===== src/rtl/multicycle_ctrl_if.sv =====
// Control/status bundle between the multi-cycle sequencer (master) and the
// LEGv8 datapath (slave): instruction and ALU flags in, per-state controls out.
`timescale 1ns/1ps
interface multicycle_ctrl_if #(
  parameter int ALUOPW = 3
);
  logic [31:0]       instruction;
  logic              zero;
  logic              negative;
  logic              overflow;
  logic              carry_out;
  logic              mem_ready;

  logic              PCWrite;
  logic              IRWrite;
  logic              Reg2Loc;
  logic              ALUSrc;
  logic              MemToReg;
  logic              RegWrite;
  logic              MemWrite;
  logic              MemRead;
  logic              BrTaken;
  logic              UncondBr;
  logic              ShiftSel;
  logic [ALUOPW-1:0] ALUOp;
  logic [3:0]        flags;
  logic [2:0]        state;
  logic              illegal;

  modport master (
    input  instruction, zero, negative, overflow, carry_out, mem_ready,
    output PCWrite, IRWrite, Reg2Loc, ALUSrc, MemToReg, RegWrite, MemWrite,
           MemRead, BrTaken, UncondBr, ShiftSel, ALUOp, flags, state, illegal
  );

  modport slave (
    output instruction, zero, negative, overflow, carry_out, mem_ready,
    input  PCWrite, IRWrite, Reg2Loc, ALUSrc, MemToReg, RegWrite, MemWrite,
           MemRead, BrTaken, UncondBr, ShiftSel, ALUOp, flags, state, illegal
  );
endinterface


===== src/rtl/multicycle_ctrl.sv =====
// Multi-cycle LEGv8-subset sequencer: FETCH/DECODE/EXEC/MEM/WB with a stored
// NZVC register and a sticky illegal-opcode halt. Controls decode from state + latched opcode.
`timescale 1ns/1ps
module multicycle_ctrl #(
  parameter int OPW    = 11,
  parameter int ALUOPW = 3
) (
  input  logic            clk,
  input  logic            reset_n,
  multicycle_ctrl_if.master bus
);

  typedef enum logic [2:0] {
    S_FETCH  = 3'd0,
    S_DECODE = 3'd1,
    S_EXEC   = 3'd2,
    S_MEM    = 3'd3,
    S_WB     = 3'd4,
    S_HALT   = 3'd5
  } state_t;

  typedef enum logic [3:0] {
    C_ADDI, C_ADDS, C_SUBS, C_AND, C_EOR, C_LSR,
    C_LDUR, C_STUR, C_B, C_CBZ, C_BLT, C_ILL
  } op_class_t;

  localparam logic [5:0]  OP_B    = 6'b000101;
  localparam logic [7:0]  OP_CBZ  = 8'b10110100;
  localparam logic [7:0]  OP_BLT  = 8'b01010100;
  localparam logic [9:0]  OP_ADDI = 10'b1001000100;
  localparam logic [10:0] OP_ADDS = 11'b10101011000;
  localparam logic [10:0] OP_SUBS = 11'b11101011000;
  localparam logic [10:0] OP_AND  = 11'b10001010000;
  localparam logic [10:0] OP_EOR  = 11'b11001010000;
  localparam logic [10:0] OP_LSR  = 11'b11010011010;
  localparam logic [10:0] OP_LDUR = 11'b11111000010;
  localparam logic [10:0] OP_STUR = 11'b11111000000;

  localparam logic [ALUOPW-1:0] ALU_PASSB = 3'b000;
  localparam logic [ALUOPW-1:0] ALU_ADD   = 3'b010;
  localparam logic [ALUOPW-1:0] ALU_SUB   = 3'b011;
  localparam logic [ALUOPW-1:0] ALU_AND   = 3'b100;
  localparam logic [ALUOPW-1:0] ALU_XOR   = 3'b110;

  state_t            st;
  logic [OPW-1:0]    op;
  logic [3:0]        flags_q;
  logic              illegal_q;
  op_class_t         cls;
  logic              is_rtype;
  logic              is_branch;
  logic              is_mem;
  logic              sel_alu_src;
  logic              sel_shift;
  logic [ALUOPW-1:0] sel_alu_op;

  // Only the opcode field is ever consumed; the operand fields belong to the datapath.
  logic unused_instr_bits;
  assign unused_instr_bits = ^bus.instruction[31-OPW:0];

  // Branch and immediate formats are matched on their shorter opcode prefixes first.
  always_comb begin
    if (op[OPW-1 -: 6] == OP_B)            cls = C_B;
    else if (op[OPW-1 -: 8] == OP_CBZ)     cls = C_CBZ;
    else if (op[OPW-1 -: 8] == OP_BLT)     cls = C_BLT;
    else if (op[OPW-1 -: 10] == OP_ADDI)   cls = C_ADDI;
    else begin
      case (op)
        OP_ADDS: cls = C_ADDS;
        OP_SUBS: cls = C_SUBS;
        OP_AND:  cls = C_AND;
        OP_EOR:  cls = C_EOR;
        OP_LSR:  cls = C_LSR;
        OP_LDUR: cls = C_LDUR;
        OP_STUR: cls = C_STUR;
        default: cls = C_ILL;
      endcase
    end
  end

  assign is_rtype  = (cls == C_ADDS) || (cls == C_SUBS) || (cls == C_AND) ||
                     (cls == C_EOR)  || (cls == C_LSR);
  assign is_branch = (cls == C_B) || (cls == C_CBZ) || (cls == C_BLT);
  assign is_mem    = (cls == C_LDUR) || (cls == C_STUR);

  // Datapath selects shared by EXEC and WB of non-branch instructions.
  always_comb begin
    // NOTE: every combinational output gets a default first, so no path infers a latch.
    sel_alu_src = 1'b0;
    sel_shift   = 1'b0;
    sel_alu_op  = ALU_PASSB;
    case (cls)
      C_ADDI, C_LDUR, C_STUR: begin
        sel_alu_src = 1'b1;
        sel_alu_op  = ALU_ADD;
      end
      C_ADDS:  sel_alu_op = ALU_ADD;
      C_SUBS:  sel_alu_op = ALU_SUB;
      C_AND:   sel_alu_op = ALU_AND;
      C_EOR:   sel_alu_op = ALU_XOR;
      C_LSR:   sel_shift  = 1'b1;
      default: ;
    endcase
  end

  always_ff @(posedge clk or negedge reset_n) begin
    if (!reset_n) begin
      st        <= S_FETCH;
      op        <= '0;
      flags_q   <= '0;
      illegal_q <= 1'b0;
    end else begin
      // NOTE: sequential state uses non-blocking assignments so every flop sees pre-edge values.
      case (st)
        S_FETCH: begin
          op <= bus.instruction[31 -: OPW];
          st <= S_DECODE;
        end
        S_DECODE: begin
          if (cls == C_ILL) begin
            illegal_q <= 1'b1;
            st        <= S_HALT;
          end else begin
            st <= S_EXEC;
          end
        end
        S_EXEC: begin
          if ((cls == C_ADDS) || (cls == C_SUBS))
            flags_q <= {bus.negative, bus.zero, bus.overflow, bus.carry_out};
          if (is_branch)   st <= S_FETCH;
          else if (is_mem) st <= S_MEM;
          else             st <= S_WB;
        end
        S_MEM: begin
          if (bus.mem_ready) st <= (cls == C_LDUR) ? S_WB : S_FETCH;
        end
        S_WB:    st <= S_FETCH;
        S_HALT:  st <= S_HALT;
        default: st <= S_HALT;
      endcase
    end
  end

  assign bus.flags   = flags_q;
  assign bus.state   = st;
  assign bus.illegal = illegal_q;

  // Controls are forced low while reset is held, even though the state reads FETCH.
  always_comb begin
    bus.PCWrite  = 1'b0;
    bus.IRWrite  = 1'b0;
    bus.Reg2Loc  = 1'b0;
    bus.ALUSrc   = 1'b0;
    bus.MemToReg = 1'b0;
    bus.RegWrite = 1'b0;
    bus.MemWrite = 1'b0;
    bus.MemRead  = 1'b0;
    bus.BrTaken  = 1'b0;
    bus.UncondBr = 1'b0;
    bus.ShiftSel = 1'b0;
    bus.ALUOp    = ALU_PASSB;
    if (reset_n) begin
      case (st)
        S_FETCH:  bus.IRWrite = 1'b1;
        S_DECODE: bus.Reg2Loc = is_rtype;
        S_EXEC: begin
          if (is_branch) begin
            bus.PCWrite  = 1'b1;
            bus.UncondBr = (cls == C_B);
            bus.BrTaken  = (cls == C_B) ||
                           ((cls == C_CBZ) && bus.zero) ||
                           ((cls == C_BLT) && (flags_q[3] ^ flags_q[1]));
          end else begin
            bus.Reg2Loc  = is_rtype;
            bus.ALUSrc   = sel_alu_src;
            bus.ALUOp    = sel_alu_op;
            bus.ShiftSel = sel_shift;
          end
        end
        S_MEM: begin
          bus.ALUSrc   = 1'b1;
          bus.ALUOp    = ALU_ADD;
          bus.MemRead  = (cls == C_LDUR);
          bus.MemWrite = (cls == C_STUR);
          bus.PCWrite  = (cls == C_STUR) && bus.mem_ready;
        end
        S_WB: begin
          bus.Reg2Loc  = is_rtype;
          bus.ALUSrc   = sel_alu_src;
          bus.ALUOp    = sel_alu_op;
          bus.ShiftSel = sel_shift;
          bus.RegWrite = 1'b1;
          bus.PCWrite  = 1'b1;
          bus.MemToReg = (cls == C_LDUR);
        end
        default: ;
      endcase
    end
  end

endmodule


===== src/flat_wrapper.sv =====
// flat-port wrapper written by rule: the top's interface ports become plain ports
module multicycle_ctrl_flat 
#(
  parameter int OPW    = 11,
  parameter int ALUOPW = 3
)
  (clk, reset_n, bus_instruction, bus_zero, bus_negative, bus_overflow, bus_carry_out, bus_mem_ready, bus_PCWrite, bus_IRWrite, bus_Reg2Loc, bus_ALUSrc, bus_MemToReg, bus_RegWrite, bus_MemWrite, bus_MemRead, bus_BrTaken, bus_UncondBr, bus_ShiftSel, bus_ALUOp, bus_flags, bus_state, bus_illegal);
  multicycle_ctrl_if #(.ALUOPW(ALUOPW)) bus_i ();
  input  logic clk;
  input  logic reset_n;
  input wire logic [$bits(bus_i.instruction)-1:0] bus_instruction;
  input wire logic [$bits(bus_i.zero)-1:0] bus_zero;
  input wire logic [$bits(bus_i.negative)-1:0] bus_negative;
  input wire logic [$bits(bus_i.overflow)-1:0] bus_overflow;
  input wire logic [$bits(bus_i.carry_out)-1:0] bus_carry_out;
  input wire logic [$bits(bus_i.mem_ready)-1:0] bus_mem_ready;
  output wire logic [$bits(bus_i.PCWrite)-1:0] bus_PCWrite;
  output wire logic [$bits(bus_i.IRWrite)-1:0] bus_IRWrite;
  output wire logic [$bits(bus_i.Reg2Loc)-1:0] bus_Reg2Loc;
  output wire logic [$bits(bus_i.ALUSrc)-1:0] bus_ALUSrc;
  output wire logic [$bits(bus_i.MemToReg)-1:0] bus_MemToReg;
  output wire logic [$bits(bus_i.RegWrite)-1:0] bus_RegWrite;
  output wire logic [$bits(bus_i.MemWrite)-1:0] bus_MemWrite;
  output wire logic [$bits(bus_i.MemRead)-1:0] bus_MemRead;
  output wire logic [$bits(bus_i.BrTaken)-1:0] bus_BrTaken;
  output wire logic [$bits(bus_i.UncondBr)-1:0] bus_UncondBr;
  output wire logic [$bits(bus_i.ShiftSel)-1:0] bus_ShiftSel;
  output wire logic [$bits(bus_i.ALUOp)-1:0] bus_ALUOp;
  output wire logic [$bits(bus_i.flags)-1:0] bus_flags;
  output wire logic [$bits(bus_i.state)-1:0] bus_state;
  output wire logic [$bits(bus_i.illegal)-1:0] bus_illegal;
  assign bus_i.instruction = bus_instruction;
  assign bus_i.zero = bus_zero;
  assign bus_i.negative = bus_negative;
  assign bus_i.overflow = bus_overflow;
  assign bus_i.carry_out = bus_carry_out;
  assign bus_i.mem_ready = bus_mem_ready;
  assign bus_PCWrite = bus_i.PCWrite;
  assign bus_IRWrite = bus_i.IRWrite;
  assign bus_Reg2Loc = bus_i.Reg2Loc;
  assign bus_ALUSrc = bus_i.ALUSrc;
  assign bus_MemToReg = bus_i.MemToReg;
  assign bus_RegWrite = bus_i.RegWrite;
  assign bus_MemWrite = bus_i.MemWrite;
  assign bus_MemRead = bus_i.MemRead;
  assign bus_BrTaken = bus_i.BrTaken;
  assign bus_UncondBr = bus_i.UncondBr;
  assign bus_ShiftSel = bus_i.ShiftSel;
  assign bus_ALUOp = bus_i.ALUOp;
  assign bus_flags = bus_i.flags;
  assign bus_state = bus_i.state;
  assign bus_illegal = bus_i.illegal;
  multicycle_ctrl #(.OPW(OPW), .ALUOPW(ALUOPW)) u_core (.clk(clk), .reset_n(reset_n), .bus(bus_i));
endmodule

===== config.mk =====
export PLATFORM = asap7
export DESIGN_NAME = multicycle_ctrl_flat
export DESIGN_NICKNAME = d
export VERILOG_FILES = /design/src/rtl/multicycle_ctrl_if.sv /design/src/rtl/multicycle_ctrl.sv /design/src/flat_wrapper.sv
export SDC_FILE = /design/constraint.sdc
export NUM_CORES = 1
export LEC_CHECK = 0
export BUFFER_PORTS_ARGS = -buffer_cell BUFx2_ASAP7_75t_R
export CORE_MARGIN = 1
export CORE_UTILIZATION = 40
export CORNER = BC
export CTS_CLUSTER_DIAMETER = 15
export DETAILED_ROUTE_END_ITERATION = 12
export PLACE_DENSITY = 0.74
export SLEW_MARGIN = 30
export SYNTH_ARGS = -nofsm -noshare
export SYNTH_HDL_FRONTEND = slang
export SYNTH_SLANG_ARGS = --single-unit

===== constraint.sdc =====
# times in ps, capacitances in fF
create_clock -name clk -period 280 [get_ports clk]
set_clock_uncertainty 15 [all_clocks]
set_input_delay 28 -clock clk [delete_from_list [all_inputs] [get_ports clk]]
set_output_delay 28 -clock clk [all_outputs]
set_load 0.5 [all_outputs]

# Word level (Yosys, flattened, before mapping)
# Cells that the tools add are included.
[totals]
reg_bits = 19
input_bits = 39
output_inout_bits = 22
elab_cells = 96
[op_classes]
eq_ne = 27
n_mux = 45
n_bitwise = 1
reduce_logical = 19
[ops]
columns = ["cell", "count"]
rows = [
  ["11-bit equality test, second input constant", 7],
  ["4-bit one-hot mux with 7 select lines", 1],
  ["1-bit two-way mux", 26],
  ["3-bit two-way mux", 7],
  ["4-bit by 3-bit equality test with 1-bit output, second input constant", 4],
  ["4-bit equality test, second input constant", 4],
  ["4-bit two-way mux", 4],
  ["3-bit one-hot mux with 5 select lines", 1],
  ["3-bit one-hot mux with 4 select lines", 1],
  ["10-bit equality test, second input constant", 1],
  ["1-bit logical OR", 9],
  ["3-bit one-hot mux with 3 select lines", 1],
  ["4-bit by 2-bit equality test with 1-bit output, second input constant", 2],
  ["8-bit by 7-bit equality test with 1-bit output, second input constant", 1],
  ["8-bit equality test, second input constant", 1],
  ["3-bit by 2-bit equality test with 1-bit output, second input constant", 2],
  ["6-bit by 3-bit equality test with 1-bit output, second input constant", 1],
  ["1-bit one-hot mux with 3 select lines", 2],
  ["4-bit by 1-bit equality test with 1-bit output, second input constant", 1],
  ["4-bit zero test", 1],
  ["1-bit one-hot mux with 2 select lines", 2],
  ["2-bit AND reduction", 2],
  ["4-bit OR reduction", 1],
  ["3-bit by 1-bit equality test with 1-bit output, second input constant", 1],
  ["other kinds (7)", 9],
]

# Depth between registers and ports, before layout
# Gate-level depths: netlist (run 1).
[depth]
word_depth = 14
ltp_mapped = 9
depth_no_buf = 8

# Worst setup path after synthesis (run 1)
# No wires, ideal clock.
[synth_path]
kind = "reg2out"
startpoint = "register u_core.op[6]"
endpoint = "output bus_BrTaken"
t_arrival_ps = 209.4
required_time_ps = 237.0
path_slack_ps = 27.6
stages_incl_launch_ff = 9
path_buffers = 0
path_cell_list = "DFFASRHQNx1 AND2x4 AND5x2 AND5x2 NOR3x1 AO21x2 AND3x1 OAI22x1 AND2x2"
[synth_between]
elab_chain_cells = 13
elab_cells_between_ends = 28
classes_between = "eq/ne: 14; mux: 8; reduce/logical: 6"
[synth_lines]
columns = ["element", "line_no", "rtl"]
rows = [
  ["start: declaration", "multicycle_ctrl.sv:46", "logic [OPW-1:0] op;"],
  ["start signal: assignment", "multicycle_ctrl.sv:116", "op <= bus.instruction[31 -: OPW];"],
  ["11-bit equality test", "multicycle_ctrl.sv:68", "case (op)"],
  ["4-bit one-hot mux with 7 select lines", "multicycle_ctrl.sv:68", ""],
  ["4-bit two-way mux", "multicycle_ctrl.sv:66", "else if (op[OPW-1 -: 10] == OP_ADDI) cls = C_ADDI;"],
  ["4-bit two-way mux", "multicycle_ctrl.sv:65", "else if (op[OPW-1 -: 8] == OP_BLT) cls = C_BLT;"],
  ["4-bit two-way mux", "multicycle_ctrl.sv:64", "else if (op[OPW-1 -: 8] == OP_CBZ) cls = C_CBZ;"],
  ["4-bit two-way mux (*)", "multicycle_ctrl.sv:63", "if (op[OPW-1 -: 6] == OP_B) cls = C_B;"],
  ["4-bit equality test", "multicycle_ctrl.sv:83, multicycle_ctrl.sv:171", ""],
  ["1-bit logical AND", "multicycle_ctrl.sv:171", "((cls == C_CBZ) && bus.zero) ||"],
  ["1-bit logical OR", "multicycle_ctrl.sv:170", "bus.BrTaken = (cls == C_B) ||"],
  ["1-bit logical OR", "multicycle_ctrl.sv:171", ""],
  ["1-bit two-way mux (*)", "multicycle_ctrl.sv:167", "if (is_branch) begin"],
  ["1-bit two-way mux (*)", "multicycle_ctrl.sv:163", "case (st)"],
  ["1-bit two-way mux (*)", "multicycle_ctrl.sv:162", "if (reset_n) begin"],
  ["end: declaration", "flat_wrapper.sv:25", "output wire logic [$bits(bus_i.BrTaken)-1:0] bus_BrTaken;"],
]
# Mark *: on every way between the ends. The rest lies on a longest branch, timed or not.

# Final worst setup path (run 1)
[layout_path]
startpoint = "register u_core.op[8]"
endpoint = "output bus_BrTaken"
# The elaborated chain is that of the path after synthesis.

==> results of run 1 <==
## area by class of cell
cell class	count	area (um2)
Sequential cell	19	7.20
Tie cell	19	0.831
Fill cell	307	21.6
Tap cell	54	1.57
Timing Repair Buffer	99	8.15
Clock buffer	4	0.292
Inverter	19	0.904
Multi-Input combinational cell	129	14.5
## flip-flops by register name (all words and copies together), names as in the netlist
signal	count
u_core.op	11
u_core.bus.flags	4
u_core.bus.state	3
u_core.bus.illegal	1
## routing by layer
layer  GRT usage, %  vias up  wire (um)
M7                0        -          0
M6                0        0          0
M5             2.14        0         17
M4             1.51       17         37
M3             16.1       90        259
M2             14.9     1066        187
M1                -      828          -
## cells by family after synthesis
group,Yosys count
AO/OA/AOI/OAI,41
AND/OR/NAND/NOR,87
flip-flops,19
XOR/XNOR,1
buffers and inverters,29
other,1
## path summary, 6_finish.rpt
path	end	slack, ps	cells after the start
worst max-delay path	bus_BrTaken	-24	10
worst min-delay path	u_core.op[2]	0.06	3
worst max register to register	u_core.bus.state[2]	5	11
worst min register to register	u_core.bus.illegal	32	2
max in group asynchronous	u_core.bus.state[0]	226	3
min in group asynchronous	u_core.op[7]	6	3
## placed cells by master (no fill, tap or decap), types with 5 or more instances in the layout
master       count
AND4x1           9
AND3x1          13
NOR2x1          16
AND5x2           5
DFFASRHQNx1     19
BUFx3           46
AO21x1          24
AND2x2          12
BUFx2           53
TIEHIx1         19
INVx1           14
AND2x4           5
INVx2            5
## worst reg2reg max path: cells and delay by family, from the launching register on
| family | cells | stage delay [ps] |
|---|---|---|
| flops | 1 | 61 |
| simple gates | 6 | 108 |
| buf+inv | 3 | 53 |
| compound gates | 2 | 24 |
## power by group
part	internal [mW]	leakage, nW	switching [mW]
Clock	0.0192	0.174	0.0329
Sequential	0.0578	1.95	0
Combinational	0.00930	22.3	0.00855
Total	0.0862	24.4	0.0415
## what timing repair did
item                       4_1_cts  5_1_grt
pin swaps                       22       16
setup endpoints to repair        9        7
setup buffers                   24        5
hold endpoints to repair        23        1
gates resized for setup         17        4
hold buffers                    17        1
==> impl_metrics.yaml, run 1 <==
status:
  status: "finished, violations left"
  violations: "setup timing"
routing:
  drt-initial-drc-count: 26
  avgRoutedWirePerCell_um: 1.46
  drc: 0
  drtAntennaViolNets: 0
  vias: 2001
  wl_um: 501
  viasPerCell: 5.83
  first_pass_iters: 2
die:
  initial_core_util_pct: 41.9
  die_w_um: 9.60
  die_h_um: 9.60
  die_area_um2: 92.1
  core_um2: 55.1
  rows: 27
  top_level_ports: 61
timing:
  drv_slew: 0
  worst_hold_slack_ps: 0.0613
  finalSetupViolCount: 8
  layout_setup_ws_ps: -24.0
  tightest_slew_ps: 60.2
  max_freq_ghz: 3.29
  finalHoldViolations: 0
  period_share_pct: 109
  grt_setup_unrepaired: "yes"
  finalSetupTns_ps: -112
  slew_headroom_pct: 81.2
  period_needed_ps: 304
cells_and_area:
  instances_no_fill: 343
  antenna_cells: 0
  final_nets: 329
  drive_gt1_share_pct: 51.9
  post-route-util_pct: 60.8
  area.growth.synth_to_final_pct: 45.1
  design_area_um2: 33.5
placement:
  gp_congestion: 0.545
  port_buffers: 39
  placed_cells: 293
  dp_slack_ps: 7.20
  hpwlAfterDp_um: 388
  post_dp_cell_area_um2: 28.6
synth:
  synth.most_common_cell: "AO21x1"
  yosysTopAreaCellShare_pct: 31.2
  yosysSeqAreaShare_pct: 31.2
  ys_async_sr_fraction_pct: 100
  ys_seq_elements: 19
  synth_ff_type: "DFFASRHQNx1"
  yosys.area_share.simple_pct: 41.8
  syn_inst: 178
  syn-cell-area_um2: 23.1
  synth_area_leaders: "DFFASRHQNx1 31%, AO21x1 9.1%, NOR2x1 6.4%"
  synth_cell_types: 38
  synth_common_cells: "24 x AO21x1, 19 x DFFASRHQNx1, 17 x NOR2x1"
  synth_comb_area_leader: "simple AND/OR/NAND/NOR gates"
  synth_adder_area_share_pct: 0
  avgSynthCellArea_um2: 0.130
  synth-compound-area-share_pct: 18.6
  synth-xor-area-share_pct: 0.695
  yosys_warnings: 1
  yosysTopAreaCell: "DFFASRHQNx1"
setup_path:
  cp_cell_sequence: "BUFx3 > AND2x4 > AND5x2 > AND2x4 > NOR3x1 > AO21x2 > AND3x1 > OAI22x1 > AND2x2 > BUFx3"
  timing.rr.start: "u_core.op[8]"
  start_kind: "flop"
  critPathRequiredTime_ps: 237
  critPathLaunch: "u_core.op[8]"
  slowest_stage: "DFFASRHQNx1"
  crit_family: "simple AND/OR/NAND/NOR gates"
  cp.arrival_ps: 261
  crit_path_end_kind: "output pin"
  critPathKind: "reg2out"
  max_stage_delay_ps: 61
  crit_fanout: 5
  worst-path-buf-inv: 2
run:
  cap_violations: 0
clock_tree:
  cts_sinks: 19
  cts_tree: "done"
  htree_num_levels: 1
  clock_latency_ps: 34
  cts_made_buffers: 3
  cts.clk_slew.worst_paths_ps: 26
  root_buffer: "BUFx2"
  clock_path_buffers: 2
grt:
  grtUsageTotal_pct: 7.20
  overflow: 0
  grt_max_degree: 17
  grt_pass1_vias: 1948
  grt_pass1_wl_um: 861
worst_hold_path:
  hp-start: "bus_instruction[23]"
  hold_class: "in2reg"
pwr:
  power_mw: 0.128
  powerDensity_mw_per_mm2: 3810
  ir_drop_uv: 1510
  p_leak_nw: 24.4
No activity file was read; power rests on OpenSTA's default activity.
==> run 2, diff against run 1 <==
Settings changed: SKIP_CTS_REPAIR_TIMING from default to 1.
==> impl_metrics.yaml, run 2 (synthesis gave the netlist of run 1 again) <==
status:
  status: "finished, violations left"
  violations: "setup timing"
placement:
  port_buffers: 39
  post_dp_cell_area_um2: 28.6
  gp_congestion: 0.545
  hpwlAfterDp_um: 388
timing:
  finalHoldViolations: 0
  period_share_pct: 109
  finalSetupViolCount: 7
  period_needed_ps: 304
  drv_slew: 0
  grt_setup_unrepaired: "yes"
  layout_setup_ws_ps: -24.2
  slew_headroom_pct: 81.2
  worst_hold_slack_ps: 0.126
  max_freq_ghz: 3.29
  tightest_slew_ps: 60.3
setup_path:
  critPathKind: "reg2out"
  crit_path_end_kind: "output pin"
  cp.arrival_ps: 261
  start_kind: "flop"
  crit_fanout: 6
  critPathRequiredTime_ps: 237
routing:
  wl_um: 502
  routed-wl-m4_um: 37
  drtAntennaViolNets: 0
  drt-initial-drc-count: 40
  first_pass_iters: 2
  vias: 2030
  m3WireLength_um: 258
  drt-m2-wl_um: 190
  drc: 0
  avgRoutedWirePerCell_um: 1.49
  viasPerCell: 6.02
pwr:
  p_clk_share_pct: 40.3
  netSwitchingPower_mw: 0.0407
  seq_power_share_pct: 45.4
  p_leak_nw: 23.4
  intPower_mw: 0.0865
  ir_drop_uv: 1470
  powerDensity_mw_per_mm2: 3850
  comb_power_share_pct: 14.3
  power_switching_share_pct: 32.0
die:
  top_level_ports: 61
  die_h_um: 9.60
  die_w_um: 9.60
  rows: 27
  die_area_um2: 92.1
  initial_core_util_pct: 41.9
  core_um2: 55.1
cells_and_area:
  final_nets: 323
  mostFrequentLayoutCells: "58 x BUFx2, 36 x BUFx3, 24 x AO21x1"
  final_common_cell: "BUFx2"
  largest_reg_flops: 11
  antenna_cells: 0
  regMostFlops: "u_core.op"
  design_area_um2: 33.0
  drive_gt1_share_pct: 51.2
  area.growth.synth_to_final_pct: 43.1
grt:
  grt_max_degree: 17
  grtUsageTotal_pct: 6.51
  overflow: 0
  grt_pass1_vias: 1751
  grt_pass1_wl_um: 778
run:
  cap_violations: 0
clock_tree:
  htree_num_levels: 1
  clock_latency_ps: 34
  root_buffer: "BUFx2"
  cts_sinks: 19
  cts_made_buffers: 3
  clock_path_buffers: 2
  cts.clk_slew.worst_paths_ps: 26
  cts_tree: "done"
worst_hold_path:
  hold_class: "in2reg"
## run 2: changes by cell type in the layout (fill, tap and decap cells not counted), sizes merged
cell  change
BUF       -6
## run 2: cell type report
type                    count  area [um2]
clock buffers               4       0.292
fillers                   305        22.1
inverters                  19       0.889
multi-input cells         129        14.7
flip-flops and latches     19        7.20
well taps                  54        1.57
tie cells                  19       0.831
repair buffers             93        7.52
## run 2: metal layers
layer	up-vias	part of all wire, %	track usage [%]
M1	815	-	-
M2	1096	38	14.0
M3	102	51	13.8
M4	17	7.4	1.46
M5	0	3.4	2.24
M6	0	0	0
M7	-	0	0
## run 2: final timing paths
| kind | startpoint | to | slack [ps] | cells past startpoint |
|---|---|---|---|---|
| min reg2reg | u_core.bus.illegal | u_core.bus.illegal | 32 | 2 |
| max | u_core.op[10] | bus_BrTaken | -24 | 10 |
| max reg2reg | u_core.op[3] | u_core.bus.state[2] | 18 | 9 |
| min | bus_instruction[25] | u_core.op[4] | 0.1 | 3 |
| max in group asynchronous | reset_n | u_core.bus.illegal | 226 | 3 |
| min in group asynchronous | reset_n | u_core.op[4] | 6 | 3 |
## run 2: power by group through the flow
stage | sequential (mW) | combinational (mW) | clock [mW]
2_1_floorplan | 0.0598 | 0.00366 | 0
3_3_place_gp | 0.0598 | 0.0123 | 0
3_5_place_dp | 0.0598 | 0.0124 | 0
4_1_cts | 0.0578 | 0.0124 | 0.0522
5_1_grt | 0.0578 | 0.0193 | 0.0538
6_report | 0.0578 | 0.0182 | 0.0513
## run 2: worst max-delay path, cell delays in order, from the launching register on
cell and delay, ps:
DFFASRHQNx1 51, BUFx3 20, NOR2x2 12, AND4x1 30, OA21x2 19, AO221x1 20, AO21x2 18, AND3x1 21
OAI22x1 9, AND2x2 15, BUFx3 12
## run 2: stage by stage
step | TNS (ps) | instances | setup WS [ps] | power (mW) | utilization (%)
5_1_grt | -152 | 337 | -30.5 | 0.131 | 59.9
2_1_floorplan | 0 | 196 | 27.6 | 0.0635 | -
3_5_place_dp | 0 | 293 | 7.20 | 0.0722 | 52.0
6_report | -110 | 337 | -24.2 | 0.127 | 59.9
3_3_place_gp | 0 | 293 | 8.52 | 0.0721 | 52.0
4_1_cts | -200 | 297 | -33.9 | 0.122 | 52.5
